`src/rtl/ax301_peripherals_pkg.sv`:
```
// Shared types and constants for the AX301 board peripherals.
// Seven-segment section: the pin-level control bundle, the digit count,
// the all-off / none-selected patterns (both active-low) and the scan
// FSM state encoding.
package ax301_peripherals_pkg;

    // Pin bundle for the six-digit common-anode display, both fields active-low.
    typedef struct packed {
        logic [5:0] sel;
        logic [7:0] segment;
    } ax301_segment_ctrl;

    localparam int         SEG_DIGITS = 6;
    localparam logic [7:0] SEG_OFF    = 8'hFF;
    localparam logic [5:0] SEL_NONE   = 6'h3F;

    typedef enum logic {
        BLANK,
        SHOW
    } seg_scan_state_t;

endpackage

```
`src/rtl/ax301_hex7seg_decoder.sv`:
```
// Hex nibble to seven-segment pattern, active-low, bit order g,f,e,d,c,b,a.
// Purely combinational so the software-driven display path can share it.
// Ports:
//   nibble  in  4 : hex value 0..F
//   pattern out 7 : active-low segment pattern (decimal point not included)
module ax301_hex7seg_decoder (
    input  logic [3:0] nibble,
    output logic [6:0] pattern
);

    always_comb begin
        pattern = 7'h7F;
        case (nibble)
            4'h0: pattern = 7'h40;
            4'h1: pattern = 7'h79;
            4'h2: pattern = 7'h24;
            4'h3: pattern = 7'h30;
            4'h4: pattern = 7'h19;
            4'h5: pattern = 7'h12;
            4'h6: pattern = 7'h02;
            4'h7: pattern = 7'h78;
            4'h8: pattern = 7'h00;
            4'h9: pattern = 7'h10;
            4'hA: pattern = 7'h08;
            4'hB: pattern = 7'h03;
            4'hC: pattern = 7'h46;
            4'hD: pattern = 7'h21;
            4'hE: pattern = 7'h06;
            4'hF: pattern = 7'h0E;
            default: pattern = 7'h7F;
        endcase
    end

endmodule

```
`src/rtl/ax301_segment_scan.sv`:
```
// Time-multiplexed scan driver for the AX301 six-digit seven-segment display.
// Each digit owns a slot of CLK_DIV cycles; the first BLANK_CYCLES of every
// slot drive all segments off so the previous digit never ghosts onto the
// next. Inputs are snapshotted once per frame so a frame is always coherent.
// Ports:
//   clk, nrst   : system clock, asynchronous active-low reset
//   enable      : scan enable; low forces the display dark and restarts the scan
//   digit_data  : six hex nibbles, nibble i drives digit i
//   dp_en       : per-digit decimal point
//   digit_en    : per-digit enable (disabled digits still consume their slot)
//   seg_ctrl    : registered sel/segment, both active-low
//   frame_done  : one-cycle pulse at the end of each six-digit frame
module ax301_segment_scan
    import ax301_peripherals_pkg::*;
#(
    parameter int CLK_DIV      = 50000,
    parameter int BLANK_CYCLES = 500
) (
    input  logic              clk,
    input  logic              nrst,
    input  logic              enable,
    input  logic [23:0]       digit_data,
    input  logic [5:0]        dp_en,
    input  logic [5:0]        digit_en,
    output ax301_segment_ctrl seg_ctrl,
    output logic              frame_done
);

    localparam int             CW        = (CLK_DIV > 1) ? $clog2(CLK_DIV) : 1;
    localparam logic [CW-1:0]  CNT_MAX   = CW'(CLK_DIV - 1);
    localparam logic [CW-1:0]  BLANK_END = CW'(BLANK_CYCLES);
    localparam logic [2:0]     IDX_MAX   = 3'(SEG_DIGITS - 1);

    if (CLK_DIV < BLANK_CYCLES + 1 || CLK_DIV > (1 << 20)) begin : g_bad_clk_div
        $error("ax301_segment_scan: CLK_DIV out of range");
    end
    if (BLANK_CYCLES < 1 || BLANK_CYCLES > CLK_DIV - 1) begin : g_bad_blank
        $error("ax301_segment_scan: BLANK_CYCLES out of range");
    end

    logic [CW-1:0]                  cnt;
    logic [2:0]                     idx;
    logic [SEG_DIGITS-1:0][3:0]     snap_data;
    logic [SEG_DIGITS-1:0]          snap_dp;
    logic [SEG_DIGITS-1:0]          snap_en;
    logic [SEG_DIGITS-1:0][6:0]     pat;

    seg_scan_state_t                state;
    logic [5:0]                     sel_d;
    logic [7:0]                     seg_d;
    logic                           fd_d;

    // Slot counter, digit index and once-per-frame snapshot.
    always_ff @(posedge clk or negedge nrst) begin
        if (!nrst) begin
            cnt       <= '0;
            idx       <= '0;
            snap_data <= '0;
            snap_dp   <= '0;
            snap_en   <= '0;
        end else if (!enable) begin
            cnt <= '0;
            idx <= '0;
        end else begin
            if (cnt == '0 && idx == '0) begin
                snap_data <= digit_data;
                snap_dp   <= dp_en;
                snap_en   <= digit_en;
            end
            if (cnt == CNT_MAX) begin
                cnt <= '0;
                idx <= (idx == IDX_MAX) ? 3'd0 : idx + 3'd1;
            end else begin
                cnt <= cnt + CW'(1);
            end
        end
    end

    // One decoder per digit; the active one is picked by idx below. The
    // snapshot is already loaded when SHOW starts because BLANK_CYCLES >= 1.
    for (genvar i = 0; i < SEG_DIGITS; i++) begin : g_dec
        ax301_hex7seg_decoder u_dec (
            .nibble  (snap_data[i]),
            .pattern (pat[i])
        );
    end

    always_comb begin
        state = (cnt < BLANK_END) ? BLANK : SHOW;
    end

    always_comb begin
        sel_d = SEL_NONE;
        seg_d = SEG_OFF;
        fd_d  = 1'b0;
        if (enable) begin
            fd_d = (idx == IDX_MAX) && (cnt == CNT_MAX);
            case (state)
                BLANK: ;
                SHOW: begin
                    if (snap_en[idx]) begin
                        sel_d = ~(6'b1 << idx);
                        seg_d = {~snap_dp[idx], pat[idx]};
                    end
                end
                default: ;
            endcase
        end
    end

    always_ff @(posedge clk or negedge nrst) begin
        if (!nrst) begin
            seg_ctrl.sel     <= SEL_NONE;
            seg_ctrl.segment <= SEG_OFF;
            frame_done       <= 1'b0;
        end else begin
            seg_ctrl.sel     <= sel_d;
            seg_ctrl.segment <= seg_d;
            frame_done       <= fd_d;
        end
    end

endmodule

```
`config.mk`:
```
export PLATFORM = ihp-sg13g2
export DESIGN_NAME = ax301_segment_scan
export DESIGN_NICKNAME = d
export VERILOG_FILES = /design/src/rtl/ax301_peripherals_pkg.sv /design/src/rtl/ax301_hex7seg_decoder.sv /design/src/rtl/ax301_segment_scan.sv
export SDC_FILE = /design/constraint.sdc
export NUM_CORES = 1
export LEC_CHECK = 0
export ABC_CLOCK_PERIOD_IN_PS = 1250
export BUFFER_PORTS_ARGS = -buffer_cell sg13g2_buf_2
export CAP_MARGIN = 20
export CORE_AREA = 18 18 183 186
export CTS_BUF_LIST = sg13g2_buf_4 sg13g2_buf_8 sg13g2_buf_16
export CTS_CLUSTER_DIAMETER = 40
export DETAILED_ROUTE_END_ITERATION = 8
export DIE_AREA = 0 0 201 204
export PLACE_DENSITY = 0.48
export SYNTH_ARGS = -nofsm -noshare
export SYNTH_HDL_FRONTEND = slang
export SYNTH_SLANG_ARGS = --single-unit
```
`constraint.sdc`:
```
create_clock -name clk -period 1.25 [get_ports clk]
set_input_delay 0.125 -clock clk [delete_from_list [all_inputs] [get_ports clk]]
set_output_delay 0.125 -clock clk [all_outputs]
set_load 0.03 [all_outputs]
```
* Yosys cells after proc, flatten, opt, wreduce, memory -nomap -nowiden
Memories as Yosys holds them, arrays and structs flattened. Cells that the tools add are included.
Word-level totals: register bits after elaboration 70, latch bits 0, bits in writable memories 0, memory bits (read-only) 672, output and inout port bits 15, logic and storage cells 52, memories 6
Operators by class: add/subtract/negate cells 2, multipliers 0, divide/modulo/power cells 0, magnitude comparators 2, equality and inequality tests 3, shifts and indexed selects 1, mux-type cells 18, bitwise gates (word level) 2, reductions and logical operators 5
Memory list:
- (no name shown) | depth 16, width 7, rd ports 1, clocked after memory_dff 0, write ports 0, line ax301_hex7seg_decoder.sv:13 | case (nibble)
- (no name shown) | depth 16, width 7, rd ports 1, clocked after memory_dff 0, write ports 0, line ax301_hex7seg_decoder.sv:13
- (no name shown) | depth 16, width 7, rd ports 1, clocked after memory_dff 0, write ports 0, line ax301_hex7seg_decoder.sv:13
- (no name shown) | depth 16, width 7, rd ports 1, clocked after memory_dff 0, write ports 0, line ax301_hex7seg_decoder.sv:13
- (no name shown) | depth 16, width 7, rd ports 1, clocked after memory_dff 0, write ports 0, line ax301_hex7seg_decoder.sv:13
- (no name shown) | depth 16, width 7, rd ports 1, clocked after memory_dff 0, write ports 0, line ax301_hex7seg_decoder.sv:13
Operators by type and width (count):
- 16-bit 2-to-1 mux | 2
- 8-bit 2-to-1 mux | 3
- 7-bit binary-select mux with 3-bit select | 1
- 6-bit 2-to-1 mux | 3
- 16-bit by 1-bit adder with 16-bit output, second input constant | 1
- 16-bit equality test, second input constant | 1
- 16-bit logical NOT | 1
- 16-bit by 9-bit < comparator with 1-bit output, second input constant | 1
- 3-bit 2-to-1 mux | 3
- 7-bit 2-to-1 mux | 1
- 1-bit binary-select mux with 3-bit select | 2
- 6-bit NOT | 1
- 1-bit by 3-bit left shift with 6-bit output, first input constant | 1
- 3-bit by 4-bit < comparator with 1-bit output, second input constant | 1
- 3-bit by 1-bit adder with 3-bit output, second input constant | 1
- 3-bit equality test, second input constant | 1
- 3-bit logical NOT | 1
- 1-bit 2-to-1 mux | 3
- 1-bit logical AND | 2
- 2-bit by 1-bit != test with 1-bit output, second input constant | 1
- 2-bit AND reduction | 1
- 1-bit NOT | 1

* Depth between registers and ports, before layout
Gate-level depths: netlist of run 1.
depth after elaboration 6, mapped depth 8, mapped depth without buffers 6

* Modules after synthesis
A second synthesis of run 1 with hierarchy kept.
Second synthesis, totals: cells, all modules 505, area, all modules 8759.1 sq um
By module, submodules not included:
- ax301_segment_scan | times used 1, cells each 281, area each 6161.3 sq um, sequential area each 3429.2 sq um
- ax301_hex7seg_decoder (g_dec[0].u_dec ...) | times used 5, cells each 38, area each 448.1 sq um, sequential area each 0.0 sq um
- ax301_hex7seg_decoder (g_dec[1].u_dec) | times used 1, cells each 34, area each 357.4 sq um, sequential area each 0.0 sq um

* Least setup slack after synthesis of run 1
OpenSTA, ideal clock, no wires.
kind register -> register, from register cnt[10], to register snap_data[6] (netlist bit), library setup time 0.122 ns, data arrival time 1.104 ns, data required time 1.128 ns, path slack 0.024 ns, cell stages (with the launch flop) 7, path buffers 2, clock period less this slack 1.226 ns, cells stage by stage dfrbpq_1 or4_1 or4_1 nor3_1 buf_4 buf_8 mux2_1
Between the ends: longest elaborated chain between the ends 3
Ends and longest elaborated chain:
- from (decl) | line ax301_segment_scan.sv:41 | logic [CW-1:0] cnt;
- from (signal assigned) | line ax301_segment_scan.sv:74 | cnt <= cnt + CW'(1);
- 16-bit logical NOT | line ax301_segment_scan.sv:65 | if (cnt == '0 && idx == '0) begin
- 1-bit logical AND | line ax301_segment_scan.sv:65
- 2-bit AND reduction (no line)
- to (signal assigned) | line ax301_segment_scan.sv:66 | snap_data <= digit_data;
- to (decl) | line ax301_segment_scan.sv:43 | logic [SEG_DIGITS-1:0][3:0] snap_data;
Every way passes these cells. A chain may end at the register's enable or synchronous reset.

* Worst setup path in the final report of run 1
from register cnt[10], to register snap_data[8] (netlist bit)
Same word-level chain as after synthesis.

==> results of run 1 <==
==> layout make-up <==
class	instances	area share (%)
clock buffer	17	7.21
sequential	70	33.0
timing repair buffer	183	18.8
multi-input combinational	371	38.8
inverter	32	1.73
clock inverter	10	0.524
==> power by group through the flow <==
stage               logic, W  registers (W)  clock network (W)
global route         0.00190        0.00370            0.00289
detailed placement   0.00159        0.00368                  0
global placement     0.00158        0.00368                  0
floorplan            0.00129        0.00351                  0
CTS                  0.00166        0.00366            0.00280
finish               0.00173        0.00365            0.00274
==> timing repair <==
action / 4_1_cts / 5_1_grt
resized for setup: 5 / 29
endpoints found under the hold margin: 20 / 3
setup buffers: 0 / 4
pin swaps: 1 / 5
endpoints found under the setup margin: 34 / 45
hold buffers: 20 / 3
==> kinds of logic (layout without fill, tap and decap cells) <==
logic type,count (synthesis),in the layout,share of synthesized area [%]
AOI/OAI and AO/OA,103,103,13.1
and+or+nand+nor,209,209,23.0
DFF,70,70,43.0
muxes,40,40,9.84
buffers and inverters,75,242,7.68
xor gates and xnor gates,19,19,3.45
==> registers in the layout, indices dropped and copies added, names as in the netlist <==
signal / count
snap_dp: 6
frame_done: 1
idx: 3
snap_data: 24
seg_ctrl: 14
cnt: 16
snap_en: 6
==> worst max-delay path: cells and delay by family (launching register included) <==
kind	cells	cell delay [ns]
mux	1	0.15
flops	1	0.17
buf+inv	2	0.24
simple gates	3	0.55
==> worst paths after layout <==
| kind | to | slack [ns] | cells after the start |
|---|---|---|---|
| min in group asynchronous | seg_ctrl[0] | 0.08 | 1 |
| max | snap_data[8] | 0.01 | 6 |
| min | snap_data[7] | 0.01 | 3 |
| max reg2reg | snap_data[8] | 0.01 | 6 |
| min reg2reg | cnt[0] | 0.28 | 1 |
| max in group asynchronous | snap_data[0] | 0.77 | 3 |
==> placed cells by master, fill, tap and decap left out, drive strengths merged, types with 2 or more instances in the layout <==
master	count
a21o	4
a21oi	29
a221oi	15
a22oi	8
and2	10
and3	5
buf	177
dfrbpq	70
dlygate4sd3	23
inv	42
mux2	37
mux4	3
nand2	35
nand2b	24
nand3	27
nand4	6
nor2	52
nor2b	14
nor3	20
nor4	8
o21ai	47
or2	2
or3	2
or4	3
xnor2	7
xor2	12
==> metrics by stage <==
step | instances | setup TNS (ns) | instance area, um2
after floorplan | 516 | 0 | 7980
after global placement | 629 | -0.741 | 8900
after detailed placement | 629 | -1.34 | 8900
after CTS | 676 | 0 | 10100
after global routing | 683 | -1.57 | 10400
final | 683 | 0 | 10400
==> metal layers <==
layer   routed length (um)  share of wire (%)
Metal4                 213                1.2
Metal5                   0                  0
Metal3                7600                 44
Metal2                9560                 55
==> flow_summary.json, run 1 <==
{
  "clk_pin_slew_ns": 0.03,
  "wl_um": 17400,
  "synth_common_cells": "dfrbpq_1, nor2_1, o21ai_1, mux2_1, nand2_1",
  "rows": 44,
  "clock-sinks": 70,
  "multi_input_area_um2": 4030,
  "fin_util_pct": 37.9,
  "metal2_usage_pct": 13.8,
  "ir_drop_uv": 8740,
  "die-area_um2": 41000,
  "p_comb_share_pct": 21.3,
  "gr-max-usage-layer": "Metal2",
  "cts_htree_levels": 4,
  "rsz0062_at_grt": "true",
  "crit_arrival_ns": 1.42,
  "first_pass_iters": 4,
  "synthFlopType": "dfrbpq_1",
  "synth_nets": 555,
  "power.switching_w": 0.00189,
  "leakagePower_nw": 1130,
  "synth_most_common_cell": "dfrbpq_1",
  "hpwl_um": 13600,
  "crit_path_end_kind": "flip-flop",
  "die_w_um": 201,
  "grt_util_all_layers_pct": 5.77,
  "crit_type": "flip-flop to flip-flop",
  "drcViolationCount": 0,
  "start_util_pct": 29.2,
  "powerDensity_nw_per_um2": 782,
  "seqPwrFrac_pct": 44.9,
  "taps": 0,
  "grt_use_metal4_pct": 0,
  "fillCellCount": 1754,
  "io_pins": 54,
  "pre_cts_slack_ns": -0.0748,
  "grt_max_degree": 17,
  "drtAntennaViolNets": 0,
  "min_period_ns": 1.24,
  "clkPwrFrac_pct": 33.8,
  "area_growth_pct": 30.1,
  "holdWs_ns": 0.0112,
  "grt_pass1_vias": 4336,
  "drv_cap": 0,
  "num_antenna_cells": 0,
  "ys_seq_area_share_pct": 43.0,
  "drv_slew": 0,
  "swShare_pct": 23.3,
  "failed_checks": "max-fanout violations",
  "hold_viol_final": 0,
  "cp_slowest_cell": "or4_1",
  "avgViaCountPerCell": 5.91,
  "die_h_um": 204,
  "setup_ws_ns": 0.0112,
  "slowest_delay_ns": 0.21,
  "nets": 714,
  "path_cells": "or4_1 > or4_1 > nor3_2 > buf_8 > buf_8 > mux2_1",
  "portBuffers": 53,
  "power_w": 0.00813,
  "clock-root-buffer": "buf_8",
  "relSlewSlack_pct": 90.1,
  "syn_inst": 516,
  "critPathLaunch": "cnt[10]",
  "status": "finished with violations",
  "cts_buffer_depth": 2,
  "internal_power_w": 0.00623,
  "grt_pass1_wl_um": 27300,
  "finalSetupViolCount": 0,
  "yosysTopAreaCell": "dfrbpq_1",
  "insertion_delay_ns": 0.30,
  "hp-class": "input port to flip-flop",
  "finClkSkew_ns": 0.00596,
  "regArea_um2": 3430,
  "startpoint_type": "flip-flop",
  "gp_congestion": 0.480,
  "layout-drive-gt1-share_pct": 16.7,
  "yosys.cell_types.count": 32,
  "ys_seq_elements": 70,
  "ys_warn_count": 1,
  "cts_buffers": 17,
  "fin_crit_sh_pct": 99.1,
  "netlist_area_um2": 7980,
  "core_um2": 27400,
  "path_max_fanout": 8,
  "cts_tree": "built",
  "hp-start": "digit_data[7]",
  "grtUsagemetal3_pct": 9.62,
  "wire_per_inst_um": 25.4,
  "synth_area_leaders": "dfrbpq_1, mux2_1, o21ai_1",
  "max_freq_mhz": 807,
  "overflow": 0,
  "avgSynthCellArea_um2": 15.5,
  "required_ns": 1.43,
  "netlist.area_leader.share_pct": 43.0,
  "vias": 4034,
  "dr.first_iter.drc_count": 211,
  "tightestPinTransition_ns": 0.249,
  "r2r_start": "cnt[10]",
  "antenna_found_initial": 0,
  "drv_fanout": 1
}
Note: power is estimated with default switching activity, not from simulation.
==> run 2: changes to the inputs <==
--- a/config.mk
+++ b/config.mk
@@ -8,12 +8,13 @@
 export ABC_CLOCK_PERIOD_IN_PS = 1250
 export BUFFER_PORTS_ARGS = -buffer_cell sg13g2_buf_2
 export CAP_MARGIN = 20
-export CORE_AREA = 18 18 183 186
+export CORE_AREA = 18 18 190 193
 export CTS_BUF_LIST = sg13g2_buf_4 sg13g2_buf_8 sg13g2_buf_16
 export CTS_CLUSTER_DIAMETER = 40
 export DETAILED_ROUTE_END_ITERATION = 8
-export DIE_AREA = 0 0 201 204
+export DIE_AREA = 0 0 208 211
 export PLACE_DENSITY = 0.48
 export SYNTH_ARGS = -nofsm -noshare
 export SYNTH_HDL_FRONTEND = slang
+export SYNTH_HIERARCHICAL = 1
 export SYNTH_SLANG_ARGS = --single-unit
==> flow_summary.json, run 2 <==
{
  "status": "finished with violations",
  "failed_checks": "max-fanout violations",
  "setup_ws_ns": 0.0327,
  "finalSetupViolCount": 0,
  "holdPathStages": 2,
  "leakagePower_nw": 1280,
  "taps": 0,
  "tns_ns": 0,
  "cts_buffer_depth": 2,
  "netlist.area_leader.share_pct": 39.2,
  "core_um2": 29800,
  "hp-class": "input port to flip-flop",
  "avgSynthCellArea_um2": 17.3,
  "netlist_area_um2": 8760,
  "wire_per_inst_um": 25.4,
  "rows": 46,
  "cts_htree_levels": 4,
  "num_antenna_cells": 0,
  "start_util_pct": 29.4,
  "avgViaCountPerCell": 6.04,
  "required_ns": 1.43,
  "ys_warn_count": 9,
  "crit_type": "flip-flop to flip-flop",
  "wl_metal2_um": 9410,
  "yosys.cell_types.count": 38,
  "placement.cell_area_um2": 9170,
  "io_pins": 54,
  "wl_metal3_um": 7070,
  "max_freq_mhz": 821,
  "final_common_cell": "buf_2",
  "synth_common_cells": "dfrbpq_1, mux2_1, nand2_1, nand3_1, o21ai_1",
  "ir_drop_uv": 17400,
  "clock-sinks": 70,
  "final_cell_mix": "buf_2, dfrbpq_1, buf_1",
  "fin_crit_sh_pct": 97.4,
  "routed-wl-metal4_um": 375,
  "die-area_um2": 43900,
  "crit_arrival_ns": 1.40,
  "reg_top3": "snap_data (24), cnt (16), seg_ctrl (14)",
  "crit_path_end_kind": "flip-flop",
  "min_period_ns": 1.22,
  "largest_reg_flops": 24,
  "vias": 4006,
  "cts_buffers": 17,
  "tightestPinTransition_ns": 0.260,
  "fillCellCount": 1915,
  "portBuffers": 53,
  "drcViolationCount": 0,
  "synth_nets": 544,
  "grt_max_degree": 17,
  "critPathBufInv": 2,
  "synth_most_common_cell": "dfrbpq_1",
  "grt_pass1_wl_um": 26400,
  "cp_slowest_cell": "or4_1",
  "grt_pass1_vias": 4038,
  "die_w_um": 208,
  "top_register": "snap_data",
  "insertion_delay_ns": 0.30,
  "die_h_um": 211,
  "gp_congestion": 0.475,
  "worstHoldEndpoint": "snap_data[19]",
  "yosysTopAreaCell": "dfrbpq_1",
  "path_cells": "or4_1 > nor4_2 > and4_1 > buf_8 > buf_2 > mux2_1",
  "hpwl_um": 13200,
  "grt_util_all_layers_pct": 5.30,
  "wl_um": 16900,
  "place_inst": 605,
  "relSlewSlack_pct": 89.6,
  "r2r_slack_ns": 0.03,
  "layout-drive-gt1-share_pct": 21.0,
  "r2r_start": "cnt[13]",
  "finClkSkew_ns": 0.0130,
  "rsz0062_at_grt": "true",
  "powerDensity_nw_per_um2": 803,
  "syn_inst": 505,
  "synth_area_leaders": "dfrbpq_1, mux2_1, buf_8",
  "drv_slew": 0,
  "cts_tree": "built",
  "area_growth_pct": 19.6,
  "path_delay_family": "simple AND/OR/NAND/NOR gates",
  "synthFlopType": "dfrbpq_1",
  "slowest_delay_ns": 0.22,
  "drtAntennaViolNets": 0,
  "design_area_um2": 10500,
  "drv_cap": 0,
  "ys_seq_elements": 70,
  "hp-start": "digit_data[19]",
  "ys_seq_area_share_pct": 39.2,
  "drv_fanout": 1,
  "fin_util_pct": 35.2,
  "startpoint_type": "flip-flop",
  "dr.first_iter.drc_count": 193,
  "path_max_fanout": 8,
  "nets": 694,
  "pre_cts_slack_ns": 0.0152,
  "antenna_found_initial": 0,
  "first_pass_iters": 4,
  "clk_pin_slew_ns": 0.03,
  "finalNonFillerCells": 663,
  "clock-root-buffer": "buf_8",
  "overflow": 0,
  "r2r_cells": 6,
  "hold_viol_final": 0,
  "rr_endpoint": "snap_dp[0]"
}
run 2: worst register-to-register path, stage by stage (launching register included):
cell	delay (ns)
dfrbpq_2	0.18
or4_1	0.22
nor4_2	0.12
and4_1	0.20
buf_8	0.11
buf_2	0.11
mux2_1	0.16
run 2: cells by family (layout without fill, tap and decap cells):
logic type | count (synthesis) | in the layout | synth area share [%]
and+or+nand+nor | 215 | 215 | 23.1
AOI/OAI and AO/OA | 87 | 87 | 9.87
DFF | 70 | 70 | 39.2
buffers and inverters | 66 | 224 | 12.6
muxes | 54 | 54 | 13.1
xor gates and xnor gates | 13 | 13 | 2.15
run 2: worst max-delay path by stage:
stage,endpoint,cells past startpoint,slack (ns),start
after floorplan,snap_data[4],7,-0.003,cnt[13]
after global placement,snap_en[5],6,0.04,cnt[13]
after detailed placement,snap_dp[1],6,0.02,cnt[13]
after CTS,snap_dp[3],6,0.004,cnt[13]
after global routing,snap_data[18],6,-0.07,cnt[13]
final,snap_dp[0],6,0.03,cnt[13]
run 2: final cells by class:
class | instances | area, um2 | share of cell area [%]
timing repair buffer | 170 | 1780 | 17.0
inverter | 27 | 210 | 2.01
clock buffer | 17 | 749 | 7.15
sequential | 70 | 3440 | 32.8
clock inverter | 10 | 54.4 | 0.519
multi-input combinational | 369 | 4240 | 40.5
run 2: through the flow:
| step | hold slack, ns | total power (W) |
|---|---|---|
| final | 0.0212 | 0.00841 |
| after global routing | 0.0123 | 0.00881 |
| after CTS | 0.00297 | 0.00845 |
| after detailed placement | 0.296 | 0.00561 |
| after global placement | 0.307 | 0.00557 |
| after floorplan | 0.222 | 0.00547 |
run 2: repair_timing:
action,in CTS,in global routing
setup endpoints to repair,0,47
endpoints found under the hold margin,20,5
hold buffers,20,5
setup buffers,0,6
gates resized for setup,0,14
run 2: power by group:
part	internal (W)	switching, W
clock network	0.00194	0.000825
logic	0.00106	0.000904
registers	0.00342	0.000268
run 2: routing by layer:
metal / share of wire, % / global-route usage, %
Metal2: 56 / 13.4
Metal3: 42 / 8.25
Metal4: 2.2 / 0
Metal5: 0.036 / 0
==> run 3: changes to the inputs <==
--- a/config.mk
+++ b/config.mk
@@ -5,7 +5,7 @@
 export SDC_FILE = /design/constraint.sdc
 export NUM_CORES = 1
 export LEC_CHECK = 0
-export ABC_CLOCK_PERIOD_IN_PS = 1250
+export ABC_CLOCK_PERIOD_IN_PS = 1200
 export BUFFER_PORTS_ARGS = -buffer_cell sg13g2_buf_2
 export CAP_MARGIN = 20
 export CORE_AREA = 18 18 190 193
@@ -13,7 +13,7 @@
 export CTS_CLUSTER_DIAMETER = 40
 export DETAILED_ROUTE_END_ITERATION = 8
 export DIE_AREA = 0 0 208 211
-export PLACE_DENSITY = 0.48
+export PLACE_DENSITY = 0.46
 export SYNTH_ARGS = -nofsm -noshare
 export SYNTH_HDL_FRONTEND = slang
 export SYNTH_HIERARCHICAL = 1
==> constraint.sdc (replaced) <==
create_clock -name clk -period 1.2 [get_ports clk]
set_input_delay 0.12 -clock clk [delete_from_list [all_inputs] [get_ports clk]]
set_output_delay 0.12 -clock clk [all_outputs]
set_load 0.03 [all_outputs]
==> flow_summary.json, run 3 (synthesis results as in run 2) <==
{
  "status": "finished with violations",
  "failed_checks": "max-fanout violations, negative setup slack",
  "area_growth_pct": 23.6,
  "crit_type": "flip-flop to flip-flop",
  "drtAntennaViolNets": 0,
  "cts_tree": "built",
  "grt_util_all_layers_pct": 5.50,
  "max_freq_mhz": 804,
  "grt_pass1_wl_um": 27600,
  "clock-root-buffer": "buf_8",
  "reg_top3": "snap_data (24), cnt (16), seg_ctrl (14)",
  "path_delay_family": "simple AND/OR/NAND/NOR gates",
  "wl_um": 17400,
  "nets": 710,
  "clock-sinks": 70,
  "finalNonFillerCells": 684,
  "cts_buffers": 17,
  "start_util_pct": 29.4,
  "hold_viol_final": 0,
  "wl_metal3_um": 7450,
  "clk_pin_slew_ns": 0.03,
  "drv_cap": 0,
  "crit_arrival_ns": 1.42,
  "place_inst": 617,
  "hpwl_um": 13600,
  "design_area_um2": 10800,
  "power_w": 0.00891,
  "taps": 0,
  "startpoint_type": "flip-flop",
  "finalSetupViolCount": 34,
  "crit_path_end_kind": "flip-flop",
  "fin_crit_sh_pct": 104,
  "grt_pass1_vias": 4285,
  "required_ns": 1.38,
  "setup_ws_ns": -0.0444,
  "path_cells": "or4_1 > nor4_2 > and4_1 > buf_2 > buf_8 > mux2_2",
  "top_register": "snap_data",
  "die-area_um2": 43900,
  "dr.first_iter.drc_count": 207,
  "hp-class": "input port to flip-flop",
  "finClkSkew_ns": 0.00298,
  "cts_htree_levels": 4,
  "drcViolationCount": 0,
  "fin_util_pct": 36.3,
  "num_antenna_cells": 0,
  "first_pass_iters": 4,
  "ir_drop_uv": 10100,
  "tightestPinTransition_ns": 0.232,
  "largest_reg_flops": 24,
  "min_period_ns": 1.24,
  "antenna_found_initial": 0,
  "powerDensity_nw_per_um2": 823,
  "final_common_cell": "buf_2",
  "die_w_um": 208,
  "drv_fanout": 1,
  "portBuffers": 53,
  "path_max_fanout": 8,
  "gp_congestion": 0.488,
  "overflow": 0,
  "leakagePower_nw": 1260,
  "cp_slowest_cell": "or4_1",
  "slowest_delay_ns": 0.23,
  "cts_buffer_depth": 2,
  "rows": 46,
  "layout-drive-gt1-share_pct": 25.9,
  "die_h_um": 211,
  "drv_slew": 0,
  "critPathBufInv": 2,
  "placement.cell_area_um2": 9290,
  "rsz0062_at_grt": "true",
  "holdWs_ns": 0.0202,
  "relSlewSlack_pct": 90.7,
  "core_um2": 29800,
  "routed-wl-metal4_um": 451,
  "wire_per_inst_um": 25.5,
  "avgViaCountPerCell": 5.97,
  "grt_max_degree": 17,
  "io_pins": 54,
  "final_cell_mix": "buf_2, buf_1, dfrbpq_1",
  "insertion_delay_ns": 0.30,
  "vias": 4085,
  "wl_metal2_um": 9540
}
-- run 3: cell count changes in the layout (fill, tap and decap cells not counted), moves of 5 or more --
cell | before | now
buf_2 | 70 | 86
inv_1 | 32 | 37
buf_1 | 61 | 56
dfrbpq_1 | 65 | 50
dfrbpq_2 | 5 | 20
-- run 3: final timing paths --
check | from | to | slack, ns | cells past startpoint
worst max-delay path | cnt[13] | snap_data[16] | -0.04 | 6
worst min-delay path | digit_en[3] | snap_en[3] | 0.02 | 2
worst max register to register | cnt[13] | snap_data[16] | -0.04 | 6
worst min register to register | snap_en[5] | seg_ctrl[13] | 0.31 | 1
max in group asynchronous | nrst | idx[1] | 0.70 | 3
min in group asynchronous | nrst | snap_dp[4] | 0.05 | 1
-- run 3: worst register-to-register path: stages (launching register included) --
cell	delay, ns
dfrbpq_2	0.18
or4_1	0.23
nor4_2	0.13
and4_1	0.21
buf_2	0.11
buf_8	0.09
mux2_2	0.17
-- run 3: timing repair --
action                                  4_1_cts  5_1_grt
resized for setup                             4       45
hold buffers                                 25        2
endpoints found under the setup margin       32       53
setup buffers                                 3        7
pin swaps                                     0        6
endpoints found under the hold margin        25        2
-- run 3: report_power, final --
group	internal [W]	switching [W]	total (W)
Combinational	0.00119	0.000986	0.00217
Clock	0.00203	0.000859	0.00289
Sequential	0.00358	0.000269	0.00385
-- run 3: area by class of cell --
cell class | instances | area [um2]
clock buffers | 17 | 749
flip-flops and latches | 70 | 3470
multi-input cells | 369 | 4270
fillers | 1929 | 19000
clock inverters | 15 | 81.6
inverters | 27 | 210
repair buffers | 186 | 2060
-- run 3: per-stage QoR --
stage	worst slack, ns	TNS (ns)
final	-0.0444	-1.20
after floorplan	-0.0527	-1.59
after global routing	-0.178	-5.40
after detailed placement	-0.0542	-1.15
after CTS	-0.0375	-0.834
after global placement	-0.0274	-0.435
-- run 3: layer usage --
metal | global-route usage, % | vias up | part of all wire (%)
Metal1 | - | 2184 | -
Metal2 | 13.6 | 1837 | 55
Metal3 | 8.72 | 64 | 43
Metal4 | 0.109 | 0 | 2.6
Metal5 | 0 | - | 0
